===== config.mk =====
export PLATFORM = ihp-sg13g2
export DESIGN_NAME = axi_burst_arbiter
export DESIGN_NICKNAME = d
export VERILOG_FILES = /design/src/rtl/axi_arb_pkg.sv /design/src/rtl/arb_pick.sv /design/src/rtl/axi_burst_arbiter.sv
export SDC_FILE = /design/constraint.sdc
export NUM_CORES = 1
export LEC_CHECK = 0
export ABC_AREA = 1
export BUFFER_PORTS_ARGS = -buffer_cell sg13g2_buf_4
export CAP_MARGIN = 20
export CORE_MARGIN = 18
export CORE_UTILIZATION = 46
export DETAILED_ROUTE_END_ITERATION = 6
export PLACE_DENSITY = 0.88
export SETUP_SLACK_MARGIN = 0.1
export SLEW_MARGIN = 0
export SYNTH_ARGS = -nofsm -noshare
export SYNTH_HDL_FRONTEND = slang
export SYNTH_SLANG_ARGS = --single-unit

===== constraint.sdc =====
create_clock -name clk -period 2.47 [get_ports clk]
set_clock_uncertainty 0.1 [all_clocks]
set_input_delay 0.1235 -clock clk [delete_from_list [all_inputs] [get_ports clk]]
set_output_delay 0.1235 -clock clk [all_outputs]
set_load 0.02 [all_outputs]

===== src/rtl/axi_arb_pkg.sv =====
// rtl/axi_arb_pkg.sv - shared state type and AXI constants for the burst arbiter
package axi_arb_pkg;

    typedef enum logic [1:0] {
        IDLE,
        ADDR,
        DATA,
        WRESP
    } arb_state_t;

    localparam logic [1:0] AXI_BURST_INCR = 2'b01;
    localparam int         ID_W           = 4;

endpackage


===== src/rtl/arb_pick.sv =====
// rtl/arb_pick.sv - cyclic first-requester picker; ptr_i = 0 gives fixed lowest-index priority
module arb_pick #(
    parameter int NM = 2,
    parameter int IW = 1
) (
    input  logic [NM-1:0] req_i,
    input  logic [IW-1:0] ptr_i,
    output logic [NM-1:0] grant_o,
    output logic [IW-1:0] idx_o,
    output logic          valid_o
);

    logic [IW-1:0] sel;

    always_comb begin
        grant_o = '0;
        idx_o   = '0;
        valid_o = 1'b0;
        sel     = '0;
        for (int off = 0; off < NM; off++) begin
            sel = IW'((int'(ptr_i) + off) % NM);
            if (!valid_o && req_i[sel]) begin
                valid_o      = 1'b1;
                grant_o[sel] = 1'b1;
                idx_o        = sel;
            end
        end
    end

endmodule


===== src/rtl/axi_burst_arbiter.sv =====
// rtl/axi_burst_arbiter.sv - whole-burst arbiter sharing one AXI bridge among cache masters
// ARB_ROUND_ROBIN_EN selects round-robin arbitration; otherwise fixed lowest-index priority.
module axi_burst_arbiter
    import axi_arb_pkg::*;
#(
    parameter int NM = 2,
    parameter int LW = 8
) (
    input  logic             clk,
    input  logic             rst,
    input  logic [NM-1:0]    m_req_i,
    input  logic [NM-1:0]    m_wr_i,
    input  logic [NM*32-1:0] m_addr_i,
    input  logic [NM*LW-1:0] m_len_i,
    input  logic [NM*3-1:0]  m_size_i,
    input  logic [NM*32-1:0] m_wdata_i,
    input  logic [NM*4-1:0]  m_wstrb_i,
    output logic [NM-1:0]    m_addr_ok_o,
    output logic [NM-1:0]    m_data_ok_o,
    output logic [NM-1:0]    m_wb_ok_o,
    output logic [31:0]      m_rdata_o,
    output logic             s_req_o,
    output logic             s_wr_o,
    output logic [31:0]      s_addr_o,
    output logic [31:0]      s_wdata_o,
    output logic [LW-1:0]    s_len_o,
    output logic [2:0]       s_size_o,
    output logic [1:0]       s_burst_o,
    output logic [3:0]       s_wstrb_o,
    output logic             s_wlast_o,
    output logic             s_awvalid_o,
    output logic [ID_W-1:0]  s_rid_o,
    input  logic             s_addr_ok_i,
    input  logic             s_data_ok_i,
    input  logic             s_wb_ok_i,
    input  logic [31:0]      s_rdata_i
);

    localparam int IW = (NM > 2) ? 2 : 1;

    arb_state_t    state_q, state_d;
    logic [IW-1:0] owner_q, owner_d;
    logic          wr_q, wr_d;
    logic [LW-1:0] len_q, len_d;
    logic [2:0]    size_q, size_d;
    logic [31:0]   addr_q, addr_d;
    logic [LW-1:0] cnt_q, cnt_d;

    logic [IW-1:0] ptr;
    logic [NM-1:0] pick_grant;
    logic [IW-1:0] pick_idx;
    logic          pick_valid;

`ifdef ARB_ROUND_ROBIN_EN
    logic [IW-1:0] rr_ptr_q, rr_ptr_d;
    logic          done;

    // A transaction ends on the last read beat or on the write response.
    assign done = (state_q == DATA && s_data_ok_i && !wr_q && cnt_q == len_q) ||
                  (state_q == WRESP && s_wb_ok_i);
    assign ptr  = rr_ptr_q;

    always_comb begin
        rr_ptr_d = rr_ptr_q;
        if (done) begin
            rr_ptr_d = (int'(owner_q) == NM - 1) ? '0 : owner_q + 1'b1;
        end
    end

    always_ff @(posedge clk) begin
        if (rst) rr_ptr_q <= '0;
        else     rr_ptr_q <= rr_ptr_d;
    end
`else
    assign ptr = '0;
`endif

    arb_pick #(.NM(NM), .IW(IW)) u_pick (
        .req_i   (m_req_i),
        .ptr_i   (ptr),
        .grant_o (pick_grant),
        .idx_o   (pick_idx),
        .valid_o (pick_valid)
    );

    always_ff @(posedge clk) begin
        if (rst) begin
            state_q <= IDLE;
            owner_q <= '0;
            wr_q    <= 1'b0;
            len_q   <= '0;
            size_q  <= '0;
            addr_q  <= '0;
            cnt_q   <= '0;
        end else begin
            state_q <= state_d;
            owner_q <= owner_d;
            wr_q    <= wr_d;
            len_q   <= len_d;
            size_q  <= size_d;
            addr_q  <= addr_d;
            cnt_q   <= cnt_d;
        end
    end

    always_comb begin
        state_d     = state_q;
        owner_d     = owner_q;
        wr_d        = wr_q;
        len_d       = len_q;
        size_d      = size_q;
        addr_d      = addr_q;
        cnt_d       = cnt_q;
        m_addr_ok_o = '0;
        m_data_ok_o = '0;
        m_wb_ok_o   = '0;
        s_req_o     = 1'b0;
        s_wr_o      = 1'b0;
        s_awvalid_o = 1'b0;
        s_wlast_o   = 1'b0;
        s_wdata_o   = '0;
        s_wstrb_o   = '0;
        case (state_q)
            IDLE: begin
                if (pick_valid) begin
                    owner_d = pick_idx;
                    wr_d    = |(m_wr_i & pick_grant);
                    len_d   = m_len_i[int'(pick_idx)*LW +: LW];
                    size_d  = m_size_i[int'(pick_idx)*3 +: 3];
                    addr_d  = m_addr_i[int'(pick_idx)*32 +: 32];
                    state_d = ADDR;
                end
            end
            ADDR: begin
                s_req_o     = 1'b1;
                s_wr_o      = wr_q;
                s_awvalid_o = wr_q;
                if (s_addr_ok_i) begin
                    m_addr_ok_o[owner_q] = 1'b1;
                    cnt_d                = '0;
                    state_d              = DATA;
                end
            end
            DATA: begin
                // The bridge only raises wvalid while req and wr are both high.
                s_req_o   = wr_q;
                s_wr_o    = wr_q;
                s_wlast_o = wr_q && (cnt_q == len_q);
                if (wr_q) begin
                    s_wdata_o = m_wdata_i[int'(owner_q)*32 +: 32];
                    s_wstrb_o = m_wstrb_i[int'(owner_q)*4 +: 4];
                end
                if (s_data_ok_i) begin
                    m_data_ok_o[owner_q] = 1'b1;
                    if (cnt_q == len_q) begin
                        if (wr_q) begin
                            state_d = WRESP;
                        end else begin
                            m_wb_ok_o[owner_q] = 1'b1;
                            state_d            = IDLE;
                        end
                    end else begin
                        cnt_d = cnt_q + 1'b1;
                    end
                end
            end
            WRESP: begin
                s_req_o = 1'b1;
                s_wr_o  = 1'b1;
                if (s_wb_ok_i) begin
                    m_wb_ok_o[owner_q] = 1'b1;
                    state_d            = IDLE;
                end
            end
            default: state_d = IDLE;
        endcase
    end

    assign m_rdata_o = s_rdata_i;
    assign s_addr_o  = addr_q;
    assign s_len_o   = len_q;
    assign s_size_o  = size_q;
    assign s_burst_o = AXI_BURST_INCR;
    assign s_rid_o   = ID_W'(owner_q);

`ifndef SYNTHESIS
    always @(posedge clk) begin
        if (!rst) begin
            assert (!(s_data_ok_i && state_q == ADDR))
                else $error("bridge data_ok before address handshake");
            assert (!(s_wb_ok_i && state_q != WRESP))
                else $error("bridge wb_ok outside write response phase");
        end
    end
`endif

endmodule


==> reports/results.ini, run 1 <==
[status]
status=complete, no violations

[critical_path]
crit_path_end_kind=register
reg2reg_to=s_addr_o[17]
cp.arrival_ns=2.06
r2r.worst_path.cells=8
regToRegStartpoint=state_q[1]
worst-setup-path-type=register to register
required_ns=2.48
critPathLaunch=state_q[1]
critPathLaunchType=register
rrSetupSlack_ns=0.42
path_max_fanout=8
endpoint=s_addr_o[17]

[detailed_routing]
drc=0
num_vias=5327
drt-total-wl_um=28000
dr.max_layer_used=Metal5
first_iter_violations=543
ant_nets=0
viasPerCell=5.95
wl_metal4_um=2790
wl_metal3_um=11600
drt-metal2-wl_um=13600
post_drt_wl_per_cell_um=31.3
dr.pass1.iters=4

[timing]
timing.fmax_ghz=0.488
drv_fanout=0
whs_ns=0.00827
fin_setup_tns_ns=0
setup_viol=0
worst_pin_slew_ns=0.403
slew_viol_final=0
hold_viol=0
layout_min_cycle_time_ns=2.05
fin_crit_sh=0.830
slew_headroom=0.839
rsz0062_at_grt=no

[placed_design]
numPortBuffers=256
hpwl_um=19600
gp_congestion=0.600
placed_area_um2=10600
dp.cells=823

[clocking]
cts_tree=built
clock-sinks=55
ctsHtreeMaxLevel=3
cts-root-buf=buf_4
post-cts-setup-buffer-count=0
cts-buffers-inserted=9
clock_path_buffers=2
worstSkewPairLatency_ns=0.24
clk_pin_slew_ns=0.06
cts_resized=0

[grt]
grt_pass1_vias=5033
grt_start_max_net_pins=9
grt_pass1_wl_um=38300
grtUsageTotal=0.140
antenna_found_initial=0
grt_overflow_total=0

[synthesis]
ys_seq_elements=55
seq_area_frac_synth=0.396
yosysWarnings=1
avgSynthCellArea_um2=12.7
synthCells=536
yosysUniqueCellTypes=26
syn_area_um2=6800

[pwr]
power_density_nw_per_um2=302
irDropWorstVdd_mv=5.31
cellLeakagePower_nw=284
power_w=0.00355

[die]
fp.dieW_um=158
start_util=0.480
pin_count=326
dieArea_um2=24800
die_y_um=158
core-area_um2=14200
tap_cells=0
num_rows=31

[min_path]
holdPathStages=3
hp-class=input pin to register

[cells_and_area]
area_growth_pct=72.8
nNetsFinal=1095
final_area_um2=11800
stdcell_count=895
drive_above_1_share=0.311
insertedDiodeCount=0

[flow_run]
maxCapViolations=0

## registers in the layout, summed over array words and instances, names as in the netlist
| signal | flops |
|---|---|
| s_addr_o | 32 |
| cnt_q | 8 |
| s_len_o | 8 |
| s_size_o | 3 |
| state_q | 2 |
| owner_q | 1 |
| wr_q | 1 |
## power by group
group	total, W	switching, W	internal (W)
combinational	0.00156	0.000853	0.000707
clock	0.000338	0.000202	0.000136
sequential	0.00165	0.000136	0.00152
## worst min-delay path by stage
stage | end | slack (ns) | start
finish | s_size_o[0] | 0.008 | m_size_i[0]
global route | s_addr_o[25] | 0.008 | m_addr_i[25]
CTS | s_addr_o[5] | 0.00007 | m_addr_i[5]
detailed placement | m_rdata_o[11] | 0.15 | s_rdata_i[11]
global placement | m_rdata_o[11] | 0.15 | s_rdata_i[11]
floorplan | state_q[1] | 0.08 | rst
## kinds of logic after synthesis
group           Yosys count  synth area share
other cells               2           0.00213
flops                    55             0.396
compound gates          184             0.246
simple gates            190             0.216
xor+xnor                  9            0.0192
buf+inv                  96             0.121
## layer usage
metal,global-route usage,vias to the layer above
Metal2,0.353,2496
Metal5,0,-
Metal3,0.203,388
Metal4,0.0210,6
Metal1,-,2437
## worst max-delay path, stage by stage (launching register included)
cell	delay, ns
dfrbpq_1	0.30
nor2_2	0.13
o21ai_1	0.19
buf_1	0.23
buf_1	0.19
buf_1	0.21
a21oi_1	0.07
a21oi_1	0.11
dlygate4sd3_1	0.40
## cells in the mapped netlist
| master | instances | area (um^2) |
|---|---|---|
| buf_16 | 1 | 45.4 |
| and3_1 | 1 | 12.7 |
| nor2_1 | 18 | 131 |
| a21oi_1 | 136 | 1230 |
| nand2_2 | 4 | 43.5 |
| tiehi | 1 | 7.26 |
| buf_4 | 6 | 87.1 |
| nor3_1 | 8 | 72.6 |
| a22oi_1 | 1 | 10.8 |
| o21ai_1 | 47 | 426 |
| tielo | 1 | 7.26 |
| buf_1 | 63 | 457 |
| inv_1 | 15 | 81.6 |
| nor2b_2 | 3 | 38.1 |
| nand2_1 | 138 | 1000 |
| xnor2_1 | 9 | 131 |
| buf_8 | 3 | 70.8 |
| nand3_1 | 11 | 99.8 |
| dfrbpq_1 | 55 | 2690 |
| nor2b_1 | 3 | 27.2 |
| inv_2 | 1 | 7.26 |
| nor2_2 | 3 | 32.7 |
| buf_2 | 5 | 45.4 |
| inv_8 | 1 | 18.1 |
| inv_4 | 1 | 10.9 |
| nand2b_1 | 1 | 9.07 |
## cell usage in the layout (no fill, tap or decap), drive strengths merged
cell and count:
o21ai 47, a22oi 1, xnor2 9, and3 1
buf 316, nor2b 6, nand3 11, nand2 142
dfrbpq 55, nor2 21, nand2b 1, a21oi 136
tiehi 56, tielo 4, inv 19, dlygate4sd3 62
nor3 8
## final cells by class
type | count | area (um^2)
repair buffers | 369 | 5100
multi-input cells | 383 | 3270
flip-flops and latches | 55 | 2690
fillers | 493 | 2420
tie cells | 60 | 435
clock buffers | 9 | 131
inverters | 18 | 118
clock inverters | 1 | 5.44
## per-stage QoR
stage | worst slack (ns) | util
4_1_cts | 0.586 | 0.826
6_report | 0.421 | 0.829
2_1_floorplan | 1.31 | -
3_3_place_gp | 1.01 | 0.748
5_1_grt | 0.320 | 0.829
3_5_place_dp | 0.950 | 0.748
## what timing repair did
item	4_1_cts	5_1_grt
hold buffers	59	3
setup endpoints to repair	0	0
endpoints found under the hold margin	46	3
Note: power is estimated with default switching activity, not from simulation.
==> run 2: changes to the inputs <==
--- a/config.mk
+++ b/config.mk
@@ -5,13 +5,13 @@
 export SDC_FILE = /design/constraint.sdc
 export NUM_CORES = 1
 export LEC_CHECK = 0
-export ABC_AREA = 1
+export ABC_AREA = 0
 export BUFFER_PORTS_ARGS = -buffer_cell sg13g2_buf_4
 export CAP_MARGIN = 20
 export CORE_MARGIN = 18
-export CORE_UTILIZATION = 46
+export CORE_UTILIZATION = 44
 export DETAILED_ROUTE_END_ITERATION = 6
-export PLACE_DENSITY = 0.88
+export PLACE_DENSITY = 0.83
 export SETUP_SLACK_MARGIN = 0.1
 export SLEW_MARGIN = 0
 export SYNTH_ARGS = -nofsm -noshare
==> constraint.sdc (replaced) <==
create_clock -name clk -period 2.1 [get_ports clk]
set_clock_uncertainty 0.1 [all_clocks]
set_input_delay 0.105 -clock clk [delete_from_list [all_inputs] [get_ports clk]]
set_output_delay 0.105 -clock clk [all_outputs]
set_load 0.02 [all_outputs]
==> run 2 against run 1 <==
Compared with the run above:
- non-clock buffer count decreased by 59
- final area decreased by 4.8%
- core utilization decreased by 13 points
- die area increased by 8.9%
- setup slack got worse by 0.076 ns
- worst hold slack improved by 0.015 ns
- sequential share of layout area increased by 1.2 points
- via count decreased by 22%
- critical path type is now register to output pin
- largest cell class unchanged
- largest power group unchanged
- highest routed layer is now Metal4
==> reports/results.ini, run 2 <==
[status]
status=complete, no violations  ; unchanged

[cells_and_area]
register_area_um2=2690  ; unchanged
largest_register_ffs=32  ; unchanged
drive_above_1_share=0.333  ; was 0.311
final_cell_mix=buf_4 (265), nor2_1 (141), tiehi (56)  ; was buf_4 (265), nand2_1 (138), a21oi_1 (136)
mostFrequentLayoutCell=buf_4  ; unchanged
nNetsFinal=1021  ; was 1,095
fillerInstances=759  ; was 493
post-route-util=0.700  ; was 0.829
area_growth_pct=54.1  ; was 72.8%
insertedDiodeCount=0  ; unchanged
multi_input_area_um2=3740  ; was 3270 um^2

[timing]
setup_viol=0  ; unchanged
worst_pin_slew_ns=0.288  ; was 0.403 ns
whs_ns=0.0233  ; was 0.00827 ns
slew_headroom=0.885  ; was 0.839
slew_viol_final=0  ; unchanged
fin_setup_tns_ns=0  ; unchanged
layout_min_cycle_time_ns=1.76
timing.fmax_ghz=0.570
fin_crit_sh=0.836
drv_fanout=0  ; unchanged
hold_viol=0  ; unchanged
rsz0062_at_grt=no  ; unchanged
setup_ws_ns=0.344  ; was 0.421 ns

[synthesis]
synthMostInstantiatedCell=nor2_1  ; was nand2_1
synth-compound-area-share=0.0740  ; was 0.246
ys_seq_elements=55  ; unchanged
yosysUniqueCellTypes=27  ; was 26
yosys-top-cells-area=dfrbpq_1 (37%), nor2_1 (14%), mux2_1 (13%), a21oi_1 (6.1%), and2_1 (5.7%)  ; was dfrbpq_1 (40%), a21oi_1 (18%), nand2_1 (15%), buf_1 (6.7%), o21ai_1 (6.3%)
netlist.area_leader.share=0.371  ; was 0.396
synth_comb_area_leader=simple AND/OR/NAND/NOR gates  ; was compound AO/OA/AOI/OAI gates
muxShareOfSynthArea=0.130  ; was 0
synth-xor-area-share=0.0160  ; was 0.0192
yosysTopAreaCell=dfrbpq_1  ; unchanged
seq_area_frac_synth=0.371  ; was 0.396
synth_common_cells=nor2_1 (141), dfrbpq_1 (55), buf_1 (54), mux2_1 (52), a21oi_1 (49)  ; was nand2_1 (138), a21oi_1 (136), buf_1 (63), dfrbpq_1 (55), o21ai_1 (47)
yosysWarnings=1  ; unchanged
syn_area_um2=7260  ; was 6800 um^2
avgSynthCellArea_um2=13.9  ; was 12.7 um^2
synthCells=523  ; was 536
synth_ff_type=dfrbpq_1  ; unchanged
yosys.area_share.simple=0.296  ; was 0.216

[detailed_routing]
num_vias=4179  ; was 5,327
post_drt_wl_per_cell_um=26.5  ; was 31.3 um
first_iter_violations=169  ; was 543
dr.pass1.iters=4  ; unchanged
ant_nets=0  ; unchanged
viasPerCell=5.09  ; was 5.95
drc=0  ; unchanged
drt-total-wl_um=21800  ; was 28,000 um

[critical_path]
critPathLaunchType=register  ; unchanged
worst-setup-path-type=register to output pin  ; was register to register
required_ns=1.89  ; was 2.48 ns
crit_path_end_kind=output pin  ; was register
cp.arrival_ns=1.55  ; was 2.06 ns
path_max_fanout=8  ; unchanged

[clocking]
worstSkewPairLatency_ns=0.23  ; was 0.24 ns
clock_path_buffers=2  ; unchanged
cts-buffers-inserted=9  ; unchanged
cts_tree=built  ; unchanged
clock-sinks=55  ; unchanged
clk_pin_slew_ns=0.05  ; was 0.06 ns
cts-root-buf=buf_4  ; unchanged
ctsHtreeMaxLevel=3  ; unchanged

[placed_design]
numPortBuffers=256  ; unchanged
gp_congestion=0.606  ; was 0.600
hpwl_um=19200  ; was 19,600 um
pre_cts_ws_ns=0.620  ; was 0.950 ns

[pwr]
cellLeakagePower_nw=400  ; was 284 nW
irDropWorstVdd_mv=3.50  ; was 5.31 mV
power_w=0.00310  ; was 0.00355 W
power_density_nw_per_um2=277  ; was 302 nW/um^2

[flow_run]
maxCapViolations=0  ; unchanged

[die]
die_y_um=164  ; was 158 um
dieArea_um2=27000  ; was 24,800 um^2
core-area_um2=16000  ; was 14,200 um^2
pin_count=326  ; unchanged
num_rows=33  ; was 31
start_util=0.454  ; was 0.480
tap_cells=0  ; unchanged
fp.dieW_um=164  ; was 158 um

[grt]
grt_overflow_total=0  ; unchanged
grt_start_max_net_pins=9  ; unchanged
grtUsageTotal=0.104  ; was 0.140
antenna_found_initial=0  ; unchanged
grt_pass1_vias=4392  ; was 5,033
grt_pass1_wl_um=31600  ; was 38,300 um

[min_path]
hp-class=input pin to register  ; unchanged

## run 2: changes by cell type after synthesis, sizes merged, moves of 35 or more
| cell | change |
|---|---|
| nand2 | -134 |
| nor2 | +120 |
| a21oi | -87 |
| mux2 | +52 |
| and2 | +46 |
| o21ai | -40 |
| nor3 | +35 |
## run 2: worst max-delay path, cell delays in order, from the launching register on
cell and delay, ns:
dfrbpq_1 0.22, buf_1 0.15, nor2b_2 0.13, nand2_1 0.20
buf_1 0.21, buf_1 0.18, nor2_1 0.12, buf_4 0.13
## run 2: through the flow
stage / cell area (um^2) / instances
floorplan: 7680 / 581
global placement: 11000 / 809
detailed placement: 11000 / 809
CTS: 11200 / 821
global route: 11200 / 821
finish: 11200 / 821
## run 2: layer usage
metal,vias to the layer above,GRT usage,wire [um]
Metal1,2260,-,-
Metal2,1853,0.237,10300
Metal3,66,0.183,11100
Metal4,0,0.00255,280
Metal5,-,0,0
## run 2: where the power goes
group	internal, W	total (W)	switching [W]
logic	0.000527	0.00104	0.000516
registers	0.00161	0.00169	0.0000768
clock network	0.000160	0.000372	0.000212
## run 2: cell type report
class	count	area share
Clock buffer	9	0.0117
Tie cell	60	0.0389
Clock inverter	1	0.000486
Sequential cell	55	0.241
Inverter	8	0.00389
Timing Repair Buffer	310	0.370
Multi-Input combinational cell	378	0.335
## run 2: kinds of logic after synthesis
family | Yosys count
and+or+nand+nor | 260
buffers and inverters | 88
AOI/OAI and AO/OA | 58
DFF | 55
muxes | 52
xor gates and xnor gates | 8
other | 2
## run 2: timing repair
item | 4_1_cts | 5_1_grt
setup buffers | 0 | 0
gates resized for setup | 0 | 0
endpoints found under the hold margin | 1 | 0
hold buffers | 2 | 0
## run 2: path summary, 6_finish.rpt
| path | start | slack [ns] | cells after the start | endpoint |
|---|---|---|---|---|
| max | state_q[0] | 0.34 | 7 | s_wdata_o[5] |
| min | rst | 0.02 | 4 | state_q[1] |
| max reg2reg | state_q[0] | 0.57 | 7 | s_addr_o[15] |
| min reg2reg | s_addr_o[1] | 0.22 | 2 | s_addr_o[1] |
==> run 3: changes to the inputs <==
--- a/config.mk
+++ b/config.mk
@@ -9,9 +9,9 @@
 export BUFFER_PORTS_ARGS = -buffer_cell sg13g2_buf_4
 export CAP_MARGIN = 20
 export CORE_MARGIN = 18
-export CORE_UTILIZATION = 44
+export CORE_UTILIZATION = 40
 export DETAILED_ROUTE_END_ITERATION = 6
-export PLACE_DENSITY = 0.83
+export PLACE_DENSITY = 0.79
 export SETUP_SLACK_MARGIN = 0.1
 export SLEW_MARGIN = 0
 export SYNTH_ARGS = -nofsm -noshare
==> constraint.sdc (replaced) <==
create_clock -name clk -period 1.6 [get_ports clk]
set_clock_uncertainty 0.1 [all_clocks]
set_input_delay 0.08 -clock clk [delete_from_list [all_inputs] [get_ports clk]]
set_output_delay 0.08 -clock clk [all_outputs]
set_load 0.02 [all_outputs]
==> run 3 against run 2 <==
Compared with the run above:
- core utilization is 6.2 points lower
- sequential power is 31% higher
- sequential cell count stayed put
- non-clock buffer count is 9 higher
- worst hold slack worse by 0.0039 ns
- routed wire length is 2.1% higher
- final area is 1.4% higher
- total power is 33% higher
- combinational power is 36% higher
- die area is 7.8% higher
- critical path depth is 2 lower
- setup slack worse by 0.22 ns
- critical endpoint is now m_wb_ok_o[0]
==> reports/results.ini, run 3 (same netlist as run 2, synthesis figures left out) <==
[detailed_routing]
post_drt_wl_per_cell_um=26.8  ; was 26.5 um
wl_metal3_um=11300  ; was 11,100 um
wl_metal4_um=314  ; was 280 um
drt-metal2-wl_um=10600  ; was 10,300 um
ant_nets=0  ; unchanged
num_vias=4240  ; was 4,179
viasPerCell=5.11  ; was 5.09
drt-total-wl_um=22200  ; was 21,800 um
dr.pass1.iters=4  ; unchanged
first_iter_violations=197  ; was 169
drc=0  ; unchanged

[grt]
grt_start_max_net_pins=9  ; unchanged
antenna_found_initial=0  ; unchanged
grt_overflow_total=0  ; unchanged
grt_pass1_wl_um=32400  ; was 31,600 um
grt_pass1_vias=4485  ; was 4,392
grtUsageTotal=0.0999  ; was 0.104

[cells_and_area]
final_cell_mix=buf_4 (266), nor2_1 (140), tiehi (56)  ; was buf_4 (265), nor2_1 (141), tiehi (56)
fillerInstances=904  ; was 759
largest_register_ffs=32  ; unchanged
final_area_um2=11300  ; was 11,200 um^2
area_growth_pct=56.3  ; was 54.1%
insertedDiodeCount=0  ; unchanged
mostFrequentLayoutCell=buf_4  ; unchanged
drive_above_1_share=0.351  ; was 0.333
nNetsFinal=1030  ; was 1,021

[critical_path]
path_max_fanout=4  ; was 8
critPathLaunchType=register  ; unchanged
worst-setup-path-type=register to output pin  ; unchanged
cp.arrival_ns=1.30  ; was 1.55 ns
required_ns=1.42  ; was 1.89 ns
crit_path_end_kind=output pin  ; unchanged

[timing]
layout_min_cycle_time_ns=1.48
drv_fanout=0  ; unchanged
worst_pin_slew_ns=0.346  ; was 0.288 ns
fin_crit_sh=0.923
hold_viol=0  ; unchanged
slew_headroom=0.862  ; was 0.885
timing.fmax_ghz=0.678
fin_setup_tns_ns=0  ; unchanged
setup_viol=0  ; unchanged
rsz0062_at_grt=yes  ; was no
slew_viol_final=0  ; unchanged

[die]
tap_cells=0  ; unchanged
num_rows=35  ; was 33
pin_count=326  ; unchanged
core-area_um2=17800  ; was 16,000 um^2
start_util=0.408  ; was 0.454
fp.dieW_um=171  ; was 164 um
dieArea_um2=29100  ; was 27,000 um^2
die_y_um=171  ; was 164 um

[placed_design]
gp_congestion=0.610  ; was 0.606
numPortBuffers=256  ; unchanged
placed_area_um2=11000  ; about the same
hpwl_um=19500  ; was 19,200 um

[pwr]
cellLeakagePower_nw=503  ; was 400 nW
irDropWorstVdd_mv=3.65  ; was 3.50 mV
p_switching_w=0.00108  ; was 0.000805 W
seq_power_share=0.538  ; was 0.544
switching_share=0.262  ; was 0.259
p_int_w=0.00304  ; was 0.00230 W
pwr-share-comb=0.342  ; was 0.336
power_density_nw_per_um2=363  ; was 277 nW/um^2
power_w=0.00412  ; was 0.00310 W
p_clk_frac=0.120  ; about the same

[min_path]
hp-class=input pin to register  ; unchanged

[clocking]
clock-sinks=55  ; unchanged
cts_tree=built  ; unchanged
clk_pin_slew_ns=0.05  ; about the same
clock_path_buffers=2  ; unchanged
cts-root-buf=buf_4  ; unchanged
ctsHtreeMaxLevel=3  ; unchanged
worstSkewPairLatency_ns=0.24  ; was 0.23 ns
cts-buffers-inserted=9  ; unchanged

[status]
status=complete, no violations  ; unchanged

[flow_run]
maxCapViolations=0  ; unchanged

## run 3: changes by cell type in the layout (fill, tap and decap cells not counted), moves of 2 or more
cell      change
dfrbpq_1      -5
dfrbpq_2      +5
buf_2         +4
a21oi_1       -2
a21oi_2       +2
buf_8         +2
## run 3: metrics by stage
| stage | util | hold WS [ns] | instances | setup WS, ns |
|---|---|---|---|---|
| global placement | 0.621 | 0.0601 | 808 | 0.324 |
| finish | 0.638 | 0.0193 | 830 | 0.124 |
| detailed placement | 0.621 | 0.0601 | 808 | 0.298 |
| global route | 0.638 | 0.000855 | 830 | 0.0740 |
| floorplan | - | 0.0661 | 581 | 0.430 |
| CTS | 0.632 | 0.00926 | 821 | 0.100 |
## run 3: cell type report
class	instances	area, um^2	area share
Sequential cell	55	2700	0.238
Tie cell	60	435	0.0384
Clock inverter	1	5.44	0.000480
Inverter	8	45.4	0.00400
Clock buffer	9	131	0.0115
Timing Repair Buffer	319	4260	0.375
Multi-Input combinational cell	378	3770	0.332
## run 3: path summary, 6_finish.rpt
check,start,end,slack [ns],cells after the start
worst min-delay path,m_wr_i[0],wr_q,0.02,3
worst max register to register,cnt_q[5],cnt_q[7],0.24,6
worst min register to register,s_addr_o[29],s_addr_o[29],0.22,2
worst max-delay path,cnt_q[5],m_wb_ok_o[0],0.12,5
## run 3: what timing repair did
action / CTS / global route
pin swaps: 0 / 4
hold buffers: 3 / 0
setup buffers: 0 / 9
endpoints found under the setup margin: 35 / 39
hold endpoints to repair: 4 / 0
gates resized for setup: 2 / 15
## run 3: critical path, stage by stage (launching register included)
cell and delay, ns:
dfrbpq_1 0.22, xor2_1 0.12, nor4_2 0.22, nand4_1 0.24, a21oi_2 0.13, buf_4 0.12
## run 3: routing by layer
| metal | part of all wire | track usage | vias to the layer above |
|---|---|---|---|
| Metal1 | - | - | 2280 |
| Metal2 | 0.48 | 0.231 | 1858 |
| Metal3 | 0.51 | 0.173 | 92 |
| Metal4 | 0.014 | 0.00172 | 10 |
| Metal5 | 0.00099 | 0 | - |
## run 3: power by group through the flow
| stage | clock network [W] | logic [W] | registers [W] |
|---|---|---|---|
| 6_report | 0.000496 | 0.00141 | 0.00222 |
| 4_1_cts | 0.000513 | 0.00138 | 0.00221 |
| 3_3_place_gp | 0 | 0.00134 | 0.00223 |
| 2_1_floorplan | 0 | 0.000727 | 0.00231 |
| 3_5_place_dp | 0 | 0.00137 | 0.00224 |
| 5_1_grt | 0.000563 | 0.00152 | 0.00223 |
